## config.mk

```make
export PLATFORM = asap7
export DESIGN_NAME = mips_control_fsm
export DESIGN_NICKNAME = d
export VERILOG_FILES = /design/src/rtl/mips_control_fsm.sv
export SDC_FILE = /design/constraint.sdc
export NUM_CORES = 1
export LEC_CHECK = 0
export ABC_AREA = 0
export BUFFER_PORTS_ARGS = -buffer_cell BUFx3_ASAP7_75t_R
export CAP_MARGIN = 25
export CORE_MARGIN = 1
export CORE_UTILIZATION = 49
export CORNER = WC
export CTS_BUF_LIST = BUFx8_ASAP7_75t_R
export CTS_CLUSTER_DIAMETER = 25
export CTS_CLUSTER_SIZE = 20
export DETAILED_ROUTE_END_ITERATION = 6
export GPL_TIMING_DRIVEN = 0
export MAX_ROUTING_LAYER = M5
export PLACE_DENSITY = 0.77
export SETUP_SLACK_MARGIN = 20.0
export SLEW_MARGIN = 20
export SYNTH_ARGS = -nofsm -noshare
export SYNTH_HDL_FRONTEND = slang
export SYNTH_SLANG_ARGS = --single-unit
```

## constraint.sdc

```tcl
# times in ps, capacitances in fF
create_clock -name Clk -period 505 [get_ports Clk]
set_input_delay 101 -clock Clk [delete_from_list [all_inputs] [get_ports Clk]]
set_output_delay 101 -clock Clk [all_outputs]
set_load 2 [all_outputs]
```

## src/rtl/mips_control_fsm.sv

```systemverilog
// Multicycle MIPS control unit: one microstep per clock, Moore outputs except the branch PC_load.
// Define MIPS_CTRL_OVF_EXC_EN to divert ALU overflow on add/sub/addi into the EXC state.
module mips_control_fsm #(
    parameter int unsigned MEM_WAIT = 1
) (
    input  logic       Clk,
    input  logic       reset,
    input  logic [5:0] Opcode,
    input  logic [5:0] Funct,
    input  logic       ALU_zero,
    input  logic       ALU_overflow,
    output logic [5:0] Estado,
    output logic       PCWrite,
    output logic       PCWriteCond,
    output logic       PC_load,
    output logic       IorD,
    output logic       wr,
    output logic       MemtoReg,
    output logic       IRWrite,
    output logic       IR_load,
    output logic [1:0] PCSource,
    output logic       ALUSrcA,
    output logic [1:0] ALUSrcB,
    output logic [2:0] ALU_sel,
    output logic       RegWrite,
    output logic       RegDst,
    output logic       A_load,
    output logic       B_load,
    output logic       MDR_load,
    output logic       ALUOut_load,
    output logic       RegReset,
    output logic       A_reset,
    output logic       B_reset,
    output logic       PC_reset,
    output logic       MDR_reset,
    output logic       ALUOut_reset,
    output logic       IR_reset,
    output logic       EPC_load
);

    typedef enum logic [5:0] {
        S_RST       = 6'd0,
        S_FETCH     = 6'd1,
        S_IR_LD     = 6'd2,
        S_DECODE    = 6'd3,
        S_MEM_ADDR  = 6'd4,
        S_MEM_RD    = 6'd5,
        S_MEM_WB    = 6'd6,
        S_MEM_WR    = 6'd7,
        S_R_EXEC    = 6'd8,
        S_R_WB      = 6'd9,
        S_BRANCH    = 6'd10,
        S_JUMP      = 6'd11,
        S_ADDI_EXEC = 6'd12,
        S_ADDI_WB   = 6'd13,
        S_EXC       = 6'd14
    } state_e;

    typedef struct packed {
        logic       pc_write;
        logic       pc_write_cond;
        logic       pc_load;
        logic       iord;
        logic       wr;
        logic       mem_to_reg;
        logic       ir_write;
        logic [1:0] pc_source;
        logic       alu_src_a;
        logic [1:0] alu_src_b;
        logic [2:0] alu_sel;
        logic       reg_write;
        logic       reg_dst;
        logic       a_load;
        logic       b_load;
        logic       mdr_load;
        logic       aluout_load;
        logic       epc_load;
        logic [6:0] resets;  // {Reg, A, B, PC, MDR, ALUOut, IR}
    } ctrl_t;

    localparam logic [3:0] WAIT_L = 4'(MEM_WAIT);

    localparam logic [5:0] OP_RTYPE = 6'h00;
    localparam logic [5:0] OP_J     = 6'h02;
    localparam logic [5:0] OP_BEQ   = 6'h04;
    localparam logic [5:0] OP_BNE   = 6'h05;
    localparam logic [5:0] OP_ADDI  = 6'h08;
    localparam logic [5:0] OP_LW    = 6'h23;
    localparam logic [5:0] OP_SW    = 6'h2B;

    localparam logic [5:0] FN_ADD = 6'h20;
    localparam logic [5:0] FN_SUB = 6'h22;
    localparam logic [5:0] FN_AND = 6'h24;
    localparam logic [5:0] FN_XOR = 6'h26;

    localparam logic [2:0] ALU_ADD = 3'b001;
    localparam logic [2:0] ALU_SUB = 3'b010;
    localparam logic [2:0] ALU_AND = 3'b011;
    localparam logic [2:0] ALU_XOR = 3'b110;

    state_e     state_q, state_d;
    logic [3:0] cnt_q, cnt_d;
    ctrl_t      ctrl_q, ctrl_d;
    logic       wait_done;
    logic       branch_take;

    assign wait_done = (cnt_q == WAIT_L);

`ifndef MIPS_CTRL_OVF_EXC_EN
    logic unused_ovf;
    assign unused_ovf = ALU_overflow;
`endif

    always_comb begin
        state_d = state_q;
        case (state_q)
            S_RST:      state_d = S_FETCH;
            S_FETCH:    if (wait_done) state_d = S_IR_LD;
            S_IR_LD:    state_d = S_DECODE;
            S_DECODE: begin
                case (Opcode)
                    OP_RTYPE:      state_d = S_R_EXEC;
                    OP_LW, OP_SW:  state_d = S_MEM_ADDR;
                    OP_BEQ, OP_BNE: state_d = S_BRANCH;
                    OP_J:          state_d = S_JUMP;
                    OP_ADDI:       state_d = S_ADDI_EXEC;
                    default:       state_d = S_FETCH;
                endcase
            end
            S_MEM_ADDR: state_d = (Opcode == OP_SW) ? S_MEM_WR : S_MEM_RD;
            S_MEM_RD:   if (wait_done) state_d = S_MEM_WB;
            S_MEM_WB:   state_d = S_FETCH;
            S_MEM_WR:   if (wait_done) state_d = S_FETCH;
`ifdef MIPS_CTRL_OVF_EXC_EN
            S_R_EXEC:   state_d = (ALU_overflow && (Funct == FN_ADD || Funct == FN_SUB))
                                  ? S_EXC : S_R_WB;
            S_ADDI_EXEC: state_d = ALU_overflow ? S_EXC : S_ADDI_WB;
`else
            S_R_EXEC:   state_d = S_R_WB;
            S_ADDI_EXEC: state_d = S_ADDI_WB;
`endif
            S_R_WB, S_BRANCH, S_JUMP, S_ADDI_WB, S_EXC: state_d = S_FETCH;
            default:    state_d = S_RST;
        endcase

        // The counter restarts on every state change, so each wait state sees 0..MEM_WAIT.
        cnt_d = (state_d == state_q) ? cnt_q + 4'd1 : '0;

        // Outputs are decoded from the upcoming state so they are registered yet aligned with Estado.
        ctrl_d = '0;
        case (state_d)
            S_RST:    ctrl_d.resets = '1;
            S_IR_LD: begin
                ctrl_d.ir_write  = 1'b1;
                ctrl_d.alu_src_b = 2'b01;
                ctrl_d.alu_sel   = ALU_ADD;
                ctrl_d.pc_write  = 1'b1;
                ctrl_d.pc_load   = 1'b1;
            end
            S_DECODE: begin
                ctrl_d.a_load      = 1'b1;
                ctrl_d.b_load      = 1'b1;
                ctrl_d.alu_src_b   = 2'b11;
                ctrl_d.alu_sel     = ALU_ADD;
                ctrl_d.aluout_load = 1'b1;
            end
            S_MEM_ADDR, S_ADDI_EXEC: begin
                ctrl_d.alu_src_a   = 1'b1;
                ctrl_d.alu_src_b   = 2'b10;
                ctrl_d.alu_sel     = ALU_ADD;
                ctrl_d.aluout_load = 1'b1;
            end
            S_MEM_RD: begin
                ctrl_d.iord     = 1'b1;
                ctrl_d.mdr_load = (cnt_d == WAIT_L);
            end
            S_MEM_WB: begin
                ctrl_d.mem_to_reg = 1'b1;
                ctrl_d.reg_write  = 1'b1;
            end
            S_MEM_WR: begin
                ctrl_d.iord = 1'b1;
                ctrl_d.wr   = 1'b1;
            end
            S_R_EXEC: begin
                ctrl_d.alu_src_a   = 1'b1;
                ctrl_d.aluout_load = 1'b1;
                case (Funct)
                    FN_SUB:  ctrl_d.alu_sel = ALU_SUB;
                    FN_AND:  ctrl_d.alu_sel = ALU_AND;
                    FN_XOR:  ctrl_d.alu_sel = ALU_XOR;
                    default: ctrl_d.alu_sel = ALU_ADD;
                endcase
            end
            S_R_WB: begin
                ctrl_d.reg_dst   = 1'b1;
                ctrl_d.reg_write = 1'b1;
            end
            S_ADDI_WB: ctrl_d.reg_write = 1'b1;
            S_BRANCH: begin
                ctrl_d.alu_src_a     = 1'b1;
                ctrl_d.alu_sel       = ALU_SUB;
                ctrl_d.pc_source     = 2'b01;
                ctrl_d.pc_write_cond = 1'b1;
            end
            S_JUMP: begin
                ctrl_d.pc_source = 2'b10;
                ctrl_d.pc_write  = 1'b1;
                ctrl_d.pc_load   = 1'b1;
            end
`ifdef MIPS_CTRL_OVF_EXC_EN
            S_EXC: begin
                ctrl_d.epc_load  = 1'b1;
                ctrl_d.pc_source = 2'b11;
                ctrl_d.pc_write  = 1'b1;
                ctrl_d.pc_load   = 1'b1;
            end
`endif
            default: ctrl_d = '0;
        endcase
    end

    always_ff @(posedge Clk) begin
        if (reset) begin
            state_q       <= S_RST;
            cnt_q         <= '0;
            ctrl_q        <= '0;
            ctrl_q.resets <= '1;
        end else begin
            state_q <= state_d;
            cnt_q   <= cnt_d;
            ctrl_q  <= ctrl_d;
        end
    end

    // Branch PC_load follows the live ALU_zero flag, the only Mealy output.
    assign branch_take = (state_q == S_BRANCH) && ((Opcode == OP_BNE) ? !ALU_zero : ALU_zero);

    assign Estado       = state_q;
    assign PCWrite      = ctrl_q.pc_write;
    assign PCWriteCond  = ctrl_q.pc_write_cond;
    assign PC_load      = ctrl_q.pc_load | branch_take;
    assign IorD         = ctrl_q.iord;
    assign wr           = ctrl_q.wr;
    assign MemtoReg     = ctrl_q.mem_to_reg;
    assign IRWrite      = ctrl_q.ir_write;
    assign IR_load      = ctrl_q.ir_write;
    assign PCSource     = ctrl_q.pc_source;
    assign ALUSrcA      = ctrl_q.alu_src_a;
    assign ALUSrcB      = ctrl_q.alu_src_b;
    assign ALU_sel      = ctrl_q.alu_sel;
    assign RegWrite     = ctrl_q.reg_write;
    assign RegDst       = ctrl_q.reg_dst;
    assign A_load       = ctrl_q.a_load;
    assign B_load       = ctrl_q.b_load;
    assign MDR_load     = ctrl_q.mdr_load;
    assign ALUOut_load  = ctrl_q.aluout_load;
    assign EPC_load     = ctrl_q.epc_load;
    assign RegReset     = ctrl_q.resets[6];
    assign A_reset      = ctrl_q.resets[5];
    assign B_reset      = ctrl_q.resets[4];
    assign PC_reset     = ctrl_q.resets[3];
    assign MDR_reset    = ctrl_q.resets[2];
    assign ALUOut_reset = ctrl_q.resets[1];
    assign IR_reset     = ctrl_q.resets[0];

endmodule
```

==> impl_results.md, run 1 <==
* Crit path max fanout at 9
* TritonCTS sink count at 28
* Count of endpoints failing hold in the final timing report at 0
* Count of distinct cell types in the synthesized netlist at 36
* Number of max-capacitance violations reported at 0
* Diodes inserted at 0
* Chip Width at 8.75 µm
* Mapped Avg Cell Area at 0.118 µm²
* Total congestion overflow at 0
* Part of the power in registers at 52.4%
* Number of buffers inserted by hold repair at cts at 0
* Number of cells on the worst reg-to-reg path at 9
* DR DRC count at 0
* First element of the critical path: Estado[2]
* Max Clock Freq at 2170 MHz
* Lkg Pwr at 416 nW
* Post-detailed-route wirelength per cell at 1.34 µm
* R2R Path Start: Estado[2]
* Final Setup Violations at 0
* Worst-Margin Slew at about 85 ps
* Headroom to the max-slew limit at between 70% and 80%
* Reported net switching power at 0.0238 mW
* Yosys reg bits at 28
* Kind of critical path: reg -> reg
* Rows at 24
* Number of buffers inserted by post-CTS setup repair at 0
* Post-DP HPWL at 323 µm
* Floorplan Core Area at 43.4 µm²
* Via count of the first global-routing pass at 1502
* Clock root buffer: BUFx8_ASAP7_75t_R
* Effective utilization at floorplan at roughly half
* Die outline area at 76.6 µm²
* Dominant register cell in the synthesized netlist: DFFHQNx1_ASAP7_75t_R
* Filler cell count in the final layout at 247
* Fraction of the cycle the final worst path needs at 91.4%
* Async set-reset flop share out of synthesis at 0%
* Path class of the lowest-slack min-delay path: in -> reg
* Post-CTS clock slew at the launch and capture registers of the worst setup and hold paths at approximately 26 ps
* Resized cells post-CTS at 0
* Vertical extent of the die at 8.75 µm
* Largest net degree at the start of global routing at 15
* Layout area overhead at 26.6%
* Number of routed nets with antenna violations at 0
* Number of port buffers at 45
* Clock Tree Buf Depth at 2
* Share of total power in combinational logic at 18.2%
* Worst VDD drop at 0.00112 V
* Worst endpoint data arrival time at 513 ps
* Number of H-tree levels at 1
* Global-route usage over all layers at 8.27%
* TritonCTS clock tree: built
* Average via count per standard cell at 5.64
* Detailed-router iteration count before antenna repair at 4
* Final TNS setup at 0 ps
* RSZ-0062 raised after global routing: false
* Commonest cells after routing, fill and taps aside: BUFx3_ASAP7_75t_R (48), INVx1_ASAP7_75t_R (34), DFFHQNx1_ASAP7_75t_R (28)
* Placed instance area at 27.8 µm²
* Vias post-DR at roughly 1600
* Clock network fraction of design power at 29.4%
* Internal Dissipation at 0.0775 mW
* Commonest non-fill, non-tap cell in the layout: BUFx3_ASAP7_75t_R
* Power density normalized to cell area at 3600 nW/µm²
* First-pass GRT wire length at 624 µm
* Run status: finished clean
* Number of standard cells after synthesis at about 190
* Data required, critical path at 556 ps
* CP endpoint kind: flip-flop
* FF-to-FF End: ALU_sel[1]
* Switching Share at 23.4%
* Last element of the critical path: ALU_sel[1]
* Worst skew pair latency at 65 ps
* Critical Path Start Type: flip-flop
* Synth Cell Area at 22.4 µm²
* Final core utilization at 65.2%
* Count of warnings emitted by yosys at 1
* Area taken by flip-flops and latches at about 8 µm²
* Fraction of the yosys area taken by sequential cells at between 30% and 40%
* Total wire length after detailed routing at a little under 400 µm
* Number of DRC markers in iteration 0 at 13
* Post-layout min period at 462 ps
* Final Wtd Congestion at between 0.5 and 0.6
* Number of slew-limit violations in the final report at 0
* R2r setup slk at ~43 ps
* Fraction of final layout cells with drive strength greater than 1 at 44.4%
* Number of buffers inserted during clock tree synthesis at 3
* Setup skew after layout at about 3.2 ps
* Post-route cell area at roughly 28 µm²
* Number of primary I/O pins at 52
* Number of nets in the finished design at approximately 260
* Source of the worst hold timing path: Funct[2]
* Multi-input combinational cell area at 10.7 µm²
## worst min path at each step
stage,slack [ps],cells past startpoint,to
4_1_cts,68,2,ALU_sel[2]
5_1_grt,67,2,ALU_sel[2]
2_1_floorplan,109,2,cnt_q[2]
6_report,68,2,ALU_sel[2]
3_3_place_gp,115,2,cnt_q[2]
3_5_place_dp,117,2,cnt_q[2]
## area by class of cell
class | count | share of cell area, %
Multi-Input combinational cell | 102 | 37.8
Tap cell | 48 | 4.95
Buffer | 22 | 6.49
Clock buffer | 3 | 1.85
Tie cell | 3 | 0.464
Inverter | 36 | 5.67
Sequential cell | 28 | 28.9
Timing Repair Buffer | 45 | 13.9
## registers in the layout, indices dropped and copies added, names as in the netlist
register,count
PCWriteCond,1
IorD,1
wr,1
RegWrite,1
A_reset,1
ALUOut_load,1
ALUSrcB,2
Estado,4
MDR_load,1
PCSource,2
ALUSrcA,1
ctrl_q,1
RegDst,1
A_load,1
IRWrite,1
cnt_q,4
MemtoReg,1
ALU_sel,3
## metrics by stage
stage,hold slack (ps),setup slack [ps],instances,power [mW]
6_report,67.7,43.3,287,0.102
5_1_grt,67.4,29.7,287,0.104
4_1_cts,68.0,45.1,287,0.102
3_5_place_dp,117,22.4,284,0.0737
3_3_place_gp,115,23.0,284,0.0735
2_1_floorplan,109,42.6,191,0.0680
## cells in the mapped netlist (4+ instances only)
cell / count / area share [%]
AND2x2_ASAP7_75t_R: 12 / 4.7
AND3x1_ASAP7_75t_R: 8 / 3.1
AND4x1_ASAP7_75t_R: 4 / 1.8
AO21x1_ASAP7_75t_R: 4 / 1.6
AOI21x1_ASAP7_75t_R: 5 / 2.6
BUFx2_ASAP7_75t_R: 16 / 5.2
DFFHQNx1_ASAP7_75t_R: 28 / 37
INVx1_ASAP7_75t_R: 34 / 6.7
NAND2x1_ASAP7_75t_R: 12 / 4.7
NOR2x1_ASAP7_75t_R: 8 / 3.1
OA211x2_ASAP7_75t_R: 4 / 2.1
OA21x2_ASAP7_75t_R: 4 / 1.8
OR2x2_ASAP7_75t_R: 4 / 1.6
OR3x1_ASAP7_75t_R: 8 / 3.1
## per-layer routing
layer	track usage (%)	wire length, µm
M2	12.4	145
M3	12.8	181
M4	2.04	30
M5	3.87	28
M6	-	0
M7	-	0
## logic make-up after synthesis
group / share of synthesized area, %
AOI/OAI and AO/OA: 13.0
xor gates and xnor gates: 2.87
buffers and inverters: 15.4
DFF: 36.5
other: 0.196
and+or+nand+nor: 32.0
## worst max-delay path, cell delays in order (launching register included)
cell and delay (ps):
DFFHQNx1_ASAP7_75t_R 80, BUFx4f_ASAP7_75t_R 40, NAND2x1_ASAP7_75t_R 22, OR3x1_ASAP7_75t_R 69, OR2x2_ASAP7_75t_R 47, OA211x2_ASAP7_75t_R 48, BUFx3_ASAP7_75t_R 41, NOR3x1_ASAP7_75t_R 28
OA211x2_ASAP7_75t_R 43, BUFx2_ASAP7_75t_R 26
## power groups by stage
stage	Clock, mW	Sequential (mW)	Combinational (mW)
final	0.0299	0.0533	0.0185
after floorplan	0	0.0551	0.0129
after detailed placement	0	0.0551	0.0186
after global routing	0.0315	0.0533	0.0194
after CTS	0.0302	0.0533	0.0186
after global placement	0	0.0551	0.0184
Note: power is estimated with default switching activity, not from simulation.
==> inputs of run 2 (changes only) <==
--- a/config.mk
+++ b/config.mk
@@ -17,7 +17,7 @@
 export DETAILED_ROUTE_END_ITERATION = 6
 export GPL_TIMING_DRIVEN = 0
 export MAX_ROUTING_LAYER = M5
-export PLACE_DENSITY = 0.77
+export PLACE_DENSITY = 0.85
 export SETUP_SLACK_MARGIN = 20.0
 export SLEW_MARGIN = 20
 export SYNTH_ARGS = -nofsm -noshare
==> run 2 against run 1 <==
Net effect:
- first-iteration DRC count rose to 2.6 times the previous value
- clock-buffer cell count up 1
- via count is 1.0% higher
- global-route usage shrank 0.15 points
- sequential cell count unchanged
- clock power rose by 19%
- worst hold slack got worse by 0.66 ps
- critical path type unchanged
- critical endpoint unchanged
- largest power group unchanged
==> impl_results.md, run 2 (same netlist as run 1, synthesis figures left out) <==
* Run status: finished clean
* Via count of the first global-routing pass at 1534 (+2.1%)
* Resized cells post-CTS at 0 (unchanged)
* R2r setup slk at 44 ps (about the same)
* Crit path max fanout at 9 (unchanged)
* Endpoint of the worst hold-timing path: ALU_sel[2]
* Worst skew pair latency at 65 ps (about the same)
* DR DRC count at 0 (unchanged)
* Die outline area at 76.6 µm² (unchanged)
* Final Wtd Congestion at 0.510 (-3.9%)
* Number of slew-limit violations in the final report at 0 (unchanged)
* RSZ-0062 raised after global routing: false
* Lkg Pwr at 419 nW (+0.79%)
* Worst hold path cell count at 2 (unchanged)
* First-pass GRT wire length at 630 µm (+0.96%)
* Total congestion overflow at 0 (unchanged)
* Rows at 24 (unchanged)
* Minimum hold slack at 67.0 ps (-0.664 ps)
* Final TNS setup at 0 ps (unchanged)
* Worst-Margin Slew at 82.6 ps (-2.21 ps)
* Power density normalized to cell area at 3780 nW/µm² (+4.9%)
* Chip Width at 8.75 µm (unchanged)
* Max Clock Freq at 2170 MHz (about the same)
* Clock Tree Buf Depth at 2 (unchanged)
* Post-layout min period at 461 ps (-0.250 ps)
* Commonest cells after routing, fill and taps aside: BUFx3_ASAP7_75t_R (48), INVx1_ASAP7_75t_R (34), DFFHQNx1_ASAP7_75t_R (28)
* Number of buffers inserted during clock tree synthesis at 3 (unchanged)
* Vertical extent of the die at 8.75 µm (unchanged)
* Setup skew after layout at 3.04 ps (-0.111 ps)
* Detailed-router iteration count before antenna repair at 2 (-2)
* Kind of critical path: reg -> reg
* Layout area overhead at 27.4%
* CP endpoint kind: flip-flop
* Path class of the lowest-slack min-delay path: in -> reg
* Number of max-capacitance violations reported at 0 (unchanged)
* Number of primary I/O pins at 52 (unchanged)
* Final Power at 0.107 mW (+5.6%)
* Critical Path Start Type: flip-flop
* Pre-CTS setup slack at 23.4 ps (+1.01 ps)
* Worst endpoint data arrival time at 513 ps (about the same)
* Vias post-DR at 1637 (+1.0%)
* Worst VDD drop at 0.00123 V (+9.7%)
* Number of DRC markers in iteration 0 at 34 (+21)
* Post-route cell area at 28.5 µm² (+0.62%)
* Average via count per standard cell at 5.68 (+0.70%)
* Final Setup Violations at 0 (unchanged)
* Number of cells on the worst reg-to-reg path at 9 (unchanged)
* TritonCTS sink count at 28 (unchanged)
* Final worst-path setup slack at 43.6 ps (+0.251 ps)
* Clock root buffer: BUFx8_ASAP7_75t_R
* TritonCTS clock tree: built
* Number of nets in the finished design at 257 (unchanged)
* Largest net degree at the start of global routing at 16 (+1)
* Post-DP HPWL at 309 µm (-4.4%)
* Placed instance area at 27.8 µm² (unchanged)
* Data required, critical path at 556 ps (about the same)
* Number of port buffers at 45 (unchanged)
* Cell count after placement at 284 (unchanged)
* Number of routed nets with antenna violations at 0 (unchanged)
* Total wire length after detailed routing at 370 µm (-3.9%)
* Count of endpoints failing hold in the final timing report at 0 (unchanged)
* Effective utilization at floorplan at 51.5% (unchanged)
* Fraction of the cycle the final worst path needs at 91.4% (about the same)
* Number of buffers inserted by post-CTS setup repair at 0 (unchanged)
* FF-to-FF End: ALU_sel[1]
* Number of buffers inserted by hold repair at cts at 0 (unchanged)
* Post-detailed-route wirelength per cell at 1.28 µm (-4.2%)
* Source of the worst hold timing path: Funct[2]
* Commonest non-fill, non-tap cell in the layout: BUFx3_ASAP7_75t_R
* Floorplan Core Area at 43.4 µm² (unchanged)
* R2R Path Start: Estado[2]
* Post-CTS clock slew at the launch and capture registers of the worst setup and hold paths at 26 ps (about the same)
* Final non-filler cell total at 288 (+0.35%)
* Global-route usage over all layers at 8.12% (-0.15 points)
* Diodes inserted at 0 (unchanged)
* Headroom to the max-slew limit at 74.2% (+0.69 points)
* Fraction of final layout cells with drive strength greater than 1 at 44.6% (+0.23 points)
* Number of H-tree levels at 1 (unchanged)
* Final core utilization at 65.6% (+0.40 points)
-- run 2: cell count changes in the layout (fill, tap and decap cells not counted), sizes merged --
cell  before  now
BUF       70   71
-- run 2: power by group --
group	leakage [nW]	switching, mW	internal, mW
Clock	13.2	0.0147	0.0211
Combinational	334	0.00932	0.00884
Sequential	71.9	0.000413	0.0528
Total	419	0.0244	0.0827
-- run 2: worst max path at each step --
stage,to,from,cells past startpoint,slack [ps]
after CTS,ALU_sel[1],Estado[2],9,46
after detailed placement,ALU_sel[1],Opcode[0],9,23
final,ALU_sel[1],Estado[2],9,44
after floorplan,ALU_sel[1],Opcode[1],9,43
after global placement,ALU_sel[1],Opcode[0],9,24
after global routing,ALU_sel[1],Estado[2],9,30
-- run 2: final cells by class --
type	count	area [µm²]
Inverter	36	1.60
Multi-Input combinational cell	102	10.7
Clock buffer	4	0.700
Tap cell	48	1.40
Timing Repair Buffer	45	3.94
Sequential cell	28	8.16
Tie cell	3	0.131
Buffer	22	1.84
Fill cell	238	14.9
-- run 2: worst max-delay path, cell delays in order (launching register included) --
cell and delay [ps]:
DFFHQNx1_ASAP7_75t_R 82, BUFx4f_ASAP7_75t_R 40, NAND2x1_ASAP7_75t_R 23, OR3x1_ASAP7_75t_R 69, OR2x2_ASAP7_75t_R 46, OA211x2_ASAP7_75t_R 48
BUFx3_ASAP7_75t_R 40, NOR3x1_ASAP7_75t_R 29, OA211x2_ASAP7_75t_R 43, BUFx2_ASAP7_75t_R 26
-- run 2: metal layers --
| metal | global-route usage, % | vias to the layer above | wire length [µm] |
|---|---|---|---|
| M1 | - | 700 | - |
| M2 | 12.6 | 808 | 137 |
| M3 | 12.5 | 96 | 176 |
| M4 | 1.88 | 33 | 32 |
| M5 | 3.48 | 0 | 24 |
| M6 | - | 0 | 0 |
| M7 | - | - | 0 |
==> inputs of run 3 (changes only) <==
--- a/config.mk
+++ b/config.mk
@@ -8,8 +8,10 @@
 export ABC_AREA = 0
 export BUFFER_PORTS_ARGS = -buffer_cell BUFx3_ASAP7_75t_R
 export CAP_MARGIN = 25
+export CELL_PAD_IN_SITES_DETAIL_PLACEMENT = 1
+export CELL_PAD_IN_SITES_GLOBAL_PLACEMENT = 2
 export CORE_MARGIN = 1
-export CORE_UTILIZATION = 49
+export CORE_UTILIZATION = 32
 export CORNER = WC
 export CTS_BUF_LIST = BUFx8_ASAP7_75t_R
 export CTS_CLUSTER_DIAMETER = 25
@@ -17,7 +19,7 @@
 export DETAILED_ROUTE_END_ITERATION = 6
 export GPL_TIMING_DRIVEN = 0
 export MAX_ROUTING_LAYER = M5
-export PLACE_DENSITY = 0.85
+export PLACE_DENSITY = 0.9
 export SETUP_SLACK_MARGIN = 20.0
 export SLEW_MARGIN = 20
 export SYNTH_ARGS = -nofsm -noshare
==> run 3 against run 2 <==
Net effect:
- combinational power hardly changed
- die area is 40% higher
- core utilization is 23 points lower
- sequential share of layout area is 0.25 points lower
- final area is 0.87% higher
- critical path type unchanged
- power is 3.1% lower
- sequential power hardly changed
- first-iteration DRC count is 15% lower
- register-to-register slack hardly changed
- non-clock buffer count stayed put
- clock power is 9.5% lower
==> impl_results.md, run 3 (same netlist as run 1, synthesis figures left out) <==
* Run status: finished clean
* Worst-Margin Slew at 85.6 ps (+3.00 ps)
* Post-DP HPWL at 373 µm (+21%)
* Number of buffers inserted by post-CTS setup repair at 0 (unchanged)
* Number of nets in the finished design at 257 (unchanged)
* Final Power at 0.104 mW (-3.1%)
* Commonest non-fill, non-tap cell in the layout: BUFx3_ASAP7_75t_R
* Final TNS setup at 0 ps (unchanged)
* Source of the worst hold timing path: Funct[2]
* Via count of the first global-routing pass at 1593 (+3.8%)
* Lkg Pwr at 417 nW (-0.53%)
* Number of port buffers at 45 (unchanged)
* Power density normalized to cell area at 3630 nW/µm² (-3.9%)
* Filler cell count in the final layout at 461 (+94%)
* Number of DRC markers in iteration 0 at 29 (-15%)
* Fraction of final layout cells with drive strength greater than 1 at 44.6% (unchanged)
* Multi-input combinational cell area at 10.7 µm² (unchanged)
* R2r setup slk at 42 ps (about the same)
* TritonCTS clock tree: built
* Number of buffers inserted during clock tree synthesis at 3 (unchanged)
* RSZ-0062 raised after global routing: false
* Layout area overhead at 28.5%
* Setup skew after layout at 4.67 ps (+1.62 ps)
* Number of H-tree levels at 1 (unchanged)
* First-pass GRT wire length at 734 µm (+17%)
* Diodes inserted at 0 (unchanged)
* Placed instance area at 28.1 µm² (+1.3%)
* Largest net degree at the start of global routing at 17 (+1)
* Total congestion overflow at 0 (unchanged)
* Fraction of the cycle the final worst path needs at 91.6% (+0.25 points)
* Final Wtd Congestion at 0.535 (+5.0%)
* Clock network fraction of design power at 31.0% (-2.2 points)
* Number of primary I/O pins at 52 (unchanged)
* Floorplan Core Area at 67.4 µm² (+55%)
* TritonCTS sink count at 28 (unchanged)
* Number of buffers inserted by hold repair at cts at 0 (unchanged)
* Commonest cells after routing, fill and taps aside: BUFx3_ASAP7_75t_R (48), INVx1_ASAP7_75t_R (34), DFFHQNx1_ASAP7_75t_R (28)
* Worst endpoint data arrival time at 513 ps (about the same)
* Post-CTS clock slew at the launch and capture registers of the worst setup and hold paths at 29 ps (+2 ps)
* Wl on M2 at 177 µm (+29%)
* Effective utilization at floorplan at 33.2% (-18 points)
* Count of endpoints failing hold in the final timing report at 0 (unchanged)
* R2R Path Start: Estado[2]
* Path class of the lowest-slack min-delay path: in -> reg
* Vias post-DR at 1599 (-2.3%)
* Detailed-router iteration count before antenna repair at 3 (+1)
* Vertical extent of the die at 10.4 µm (+18%)
* Area taken by flip-flops and latches at 8.16 µm² (unchanged)
* Die outline area at 107 µm² (+40%)
* Worst VDD drop at 0.00101 V (-18%)
* Crit path max fanout at 9 (unchanged)
* Average via count per standard cell at 5.33 (-6.2%)
* Post-layout min period at 463 ps (+1.28 ps)
* Reported net switching power at 0.0256 mW (+5.1%)
* DR DRC count at 0 (unchanged)
* Endpoint of the worst hold-timing path: ALU_sel[2]
* CP endpoint kind: flip-flop
* Number of max-capacitance violations reported at 0 (unchanged)
* Rows at 30 (+25%)
* Worst hold path cell count at 2 (unchanged)
* Data required, critical path at 555 ps (about the same)
* Pre-CTS setup slack at 16.5 ps (-6.86 ps)
* Share of total power in combinational logic at 17.9% (+0.7 points)
* Headroom to the max-slew limit at 73.2% (-0.94 points)
* Part of the power in registers at 51.1% (+1.5 points)
* Number of cells on the worst reg-to-reg path at 9 (unchanged)
* Clock Tree Buf Depth at 2 (unchanged)
* Number of slew-limit violations in the final report at 0 (unchanged)
* FF-to-FF End: ALU_sel[1]
* Highest metal layer with signal wires: M5
* Resized cells post-CTS at 0 (unchanged)
* Critical Path Start Type: flip-flop
* Number of routed nets with antenna violations at 0 (unchanged)
* Post-route cell area at 28.7 µm² (+0.87%)
* Wire length on M3 at 217 µm (+23%)
* Chip Width at 10.4 µm (+18%)
* Routed M4 length at 21 µm (-34%)
* Kind of critical path: reg -> reg
* Post-detailed-route wirelength per cell at 1.45 µm (+13%)
* Final worst-path setup slack at 42.3 ps (-1.28 ps)
* Internal Dissipation at 0.0781 mW (-5.5%)
* Switching Share at 24.6% (+1.9 points)
* Max Clock Freq at 2160 MHz (-0.28%)
* Worst skew pair latency at 67 ps (+2 ps)
* Total wire length after detailed routing at 436 µm (+18%)
* Final Setup Violations at 0 (unchanged)
* Clock root buffer: BUFx8_ASAP7_75t_R
* Global-route usage over all layers at 6.73% (-1.4 points)
[run 3: cell count changes in the layout (fill, tap and decap cells not counted)]
cell / delta
BUFx8_ASAP7_75t_R: -1
INVx3_ASAP7_75t_R: +1
[run 3: stage by stage]
step                      hold WS (ps)  std cells  utilization (%)
final                             65.5        300             42.6
after detailed placement           118        296             41.8
after CTS                         65.3        300             42.6
after floorplan                    109        191                -
after global routing              63.9        300             42.6
after global placement             114        296             41.8
[run 3: worst max path at each step]
stage | start | cells after the start | endpoint
floorplan | Opcode[1] | 9 | ALU_sel[1]
global placement | Opcode[0] | 9 | ALU_sel[1]
detailed placement | Opcode[0] | 9 | ALU_sel[1]
CTS | Estado[2] | 9 | ALU_sel[1]
global route | Estado[2] | 9 | ALU_sel[1]
finish | Estado[2] | 9 | ALU_sel[1]
[run 3: metal layers]
layer	track usage, %	vias to the layer above
M7	-	-
M6	-	0
M5	1.97	0
M4	1.38	26
M3	10.5	72
M2	11.2	801
M1	-	700
[run 3: power by group through the flow]
stage          Combinational (mW)  Sequential, mW  Clock [mW]
2_1_floorplan              0.0129          0.0551           0
6_report                   0.0186          0.0532      0.0323
3_5_place_dp               0.0188          0.0551           0
5_1_grt                    0.0196          0.0532      0.0345
3_3_place_gp               0.0186          0.0551           0
4_1_cts                    0.0188          0.0533      0.0326
[run 3: final cells by class]
cell class	instances	area share, %
multi-input cells	102	37.3
repair buffers	45	13.7
well taps	60	6.09
clock inverters	1	0.254
clock buffers	3	1.83
tie cells	3	0.457
flip-flops and latches	28	28.4
plain buffers	22	6.40
inverters	36	5.58
[run 3: critical path: stages, from the launching register on]
cell,delay (ps)
DFFHQNx1_ASAP7_75t_R,80
BUFx4f_ASAP7_75t_R,39
NAND2x1_ASAP7_75t_R,24
OR3x1_ASAP7_75t_R,68
OR2x2_ASAP7_75t_R,46
OA211x2_ASAP7_75t_R,48
BUFx3_ASAP7_75t_R,41
NOR3x1_ASAP7_75t_R,29
OA211x2_ASAP7_75t_R,44
BUFx2_ASAP7_75t_R,26
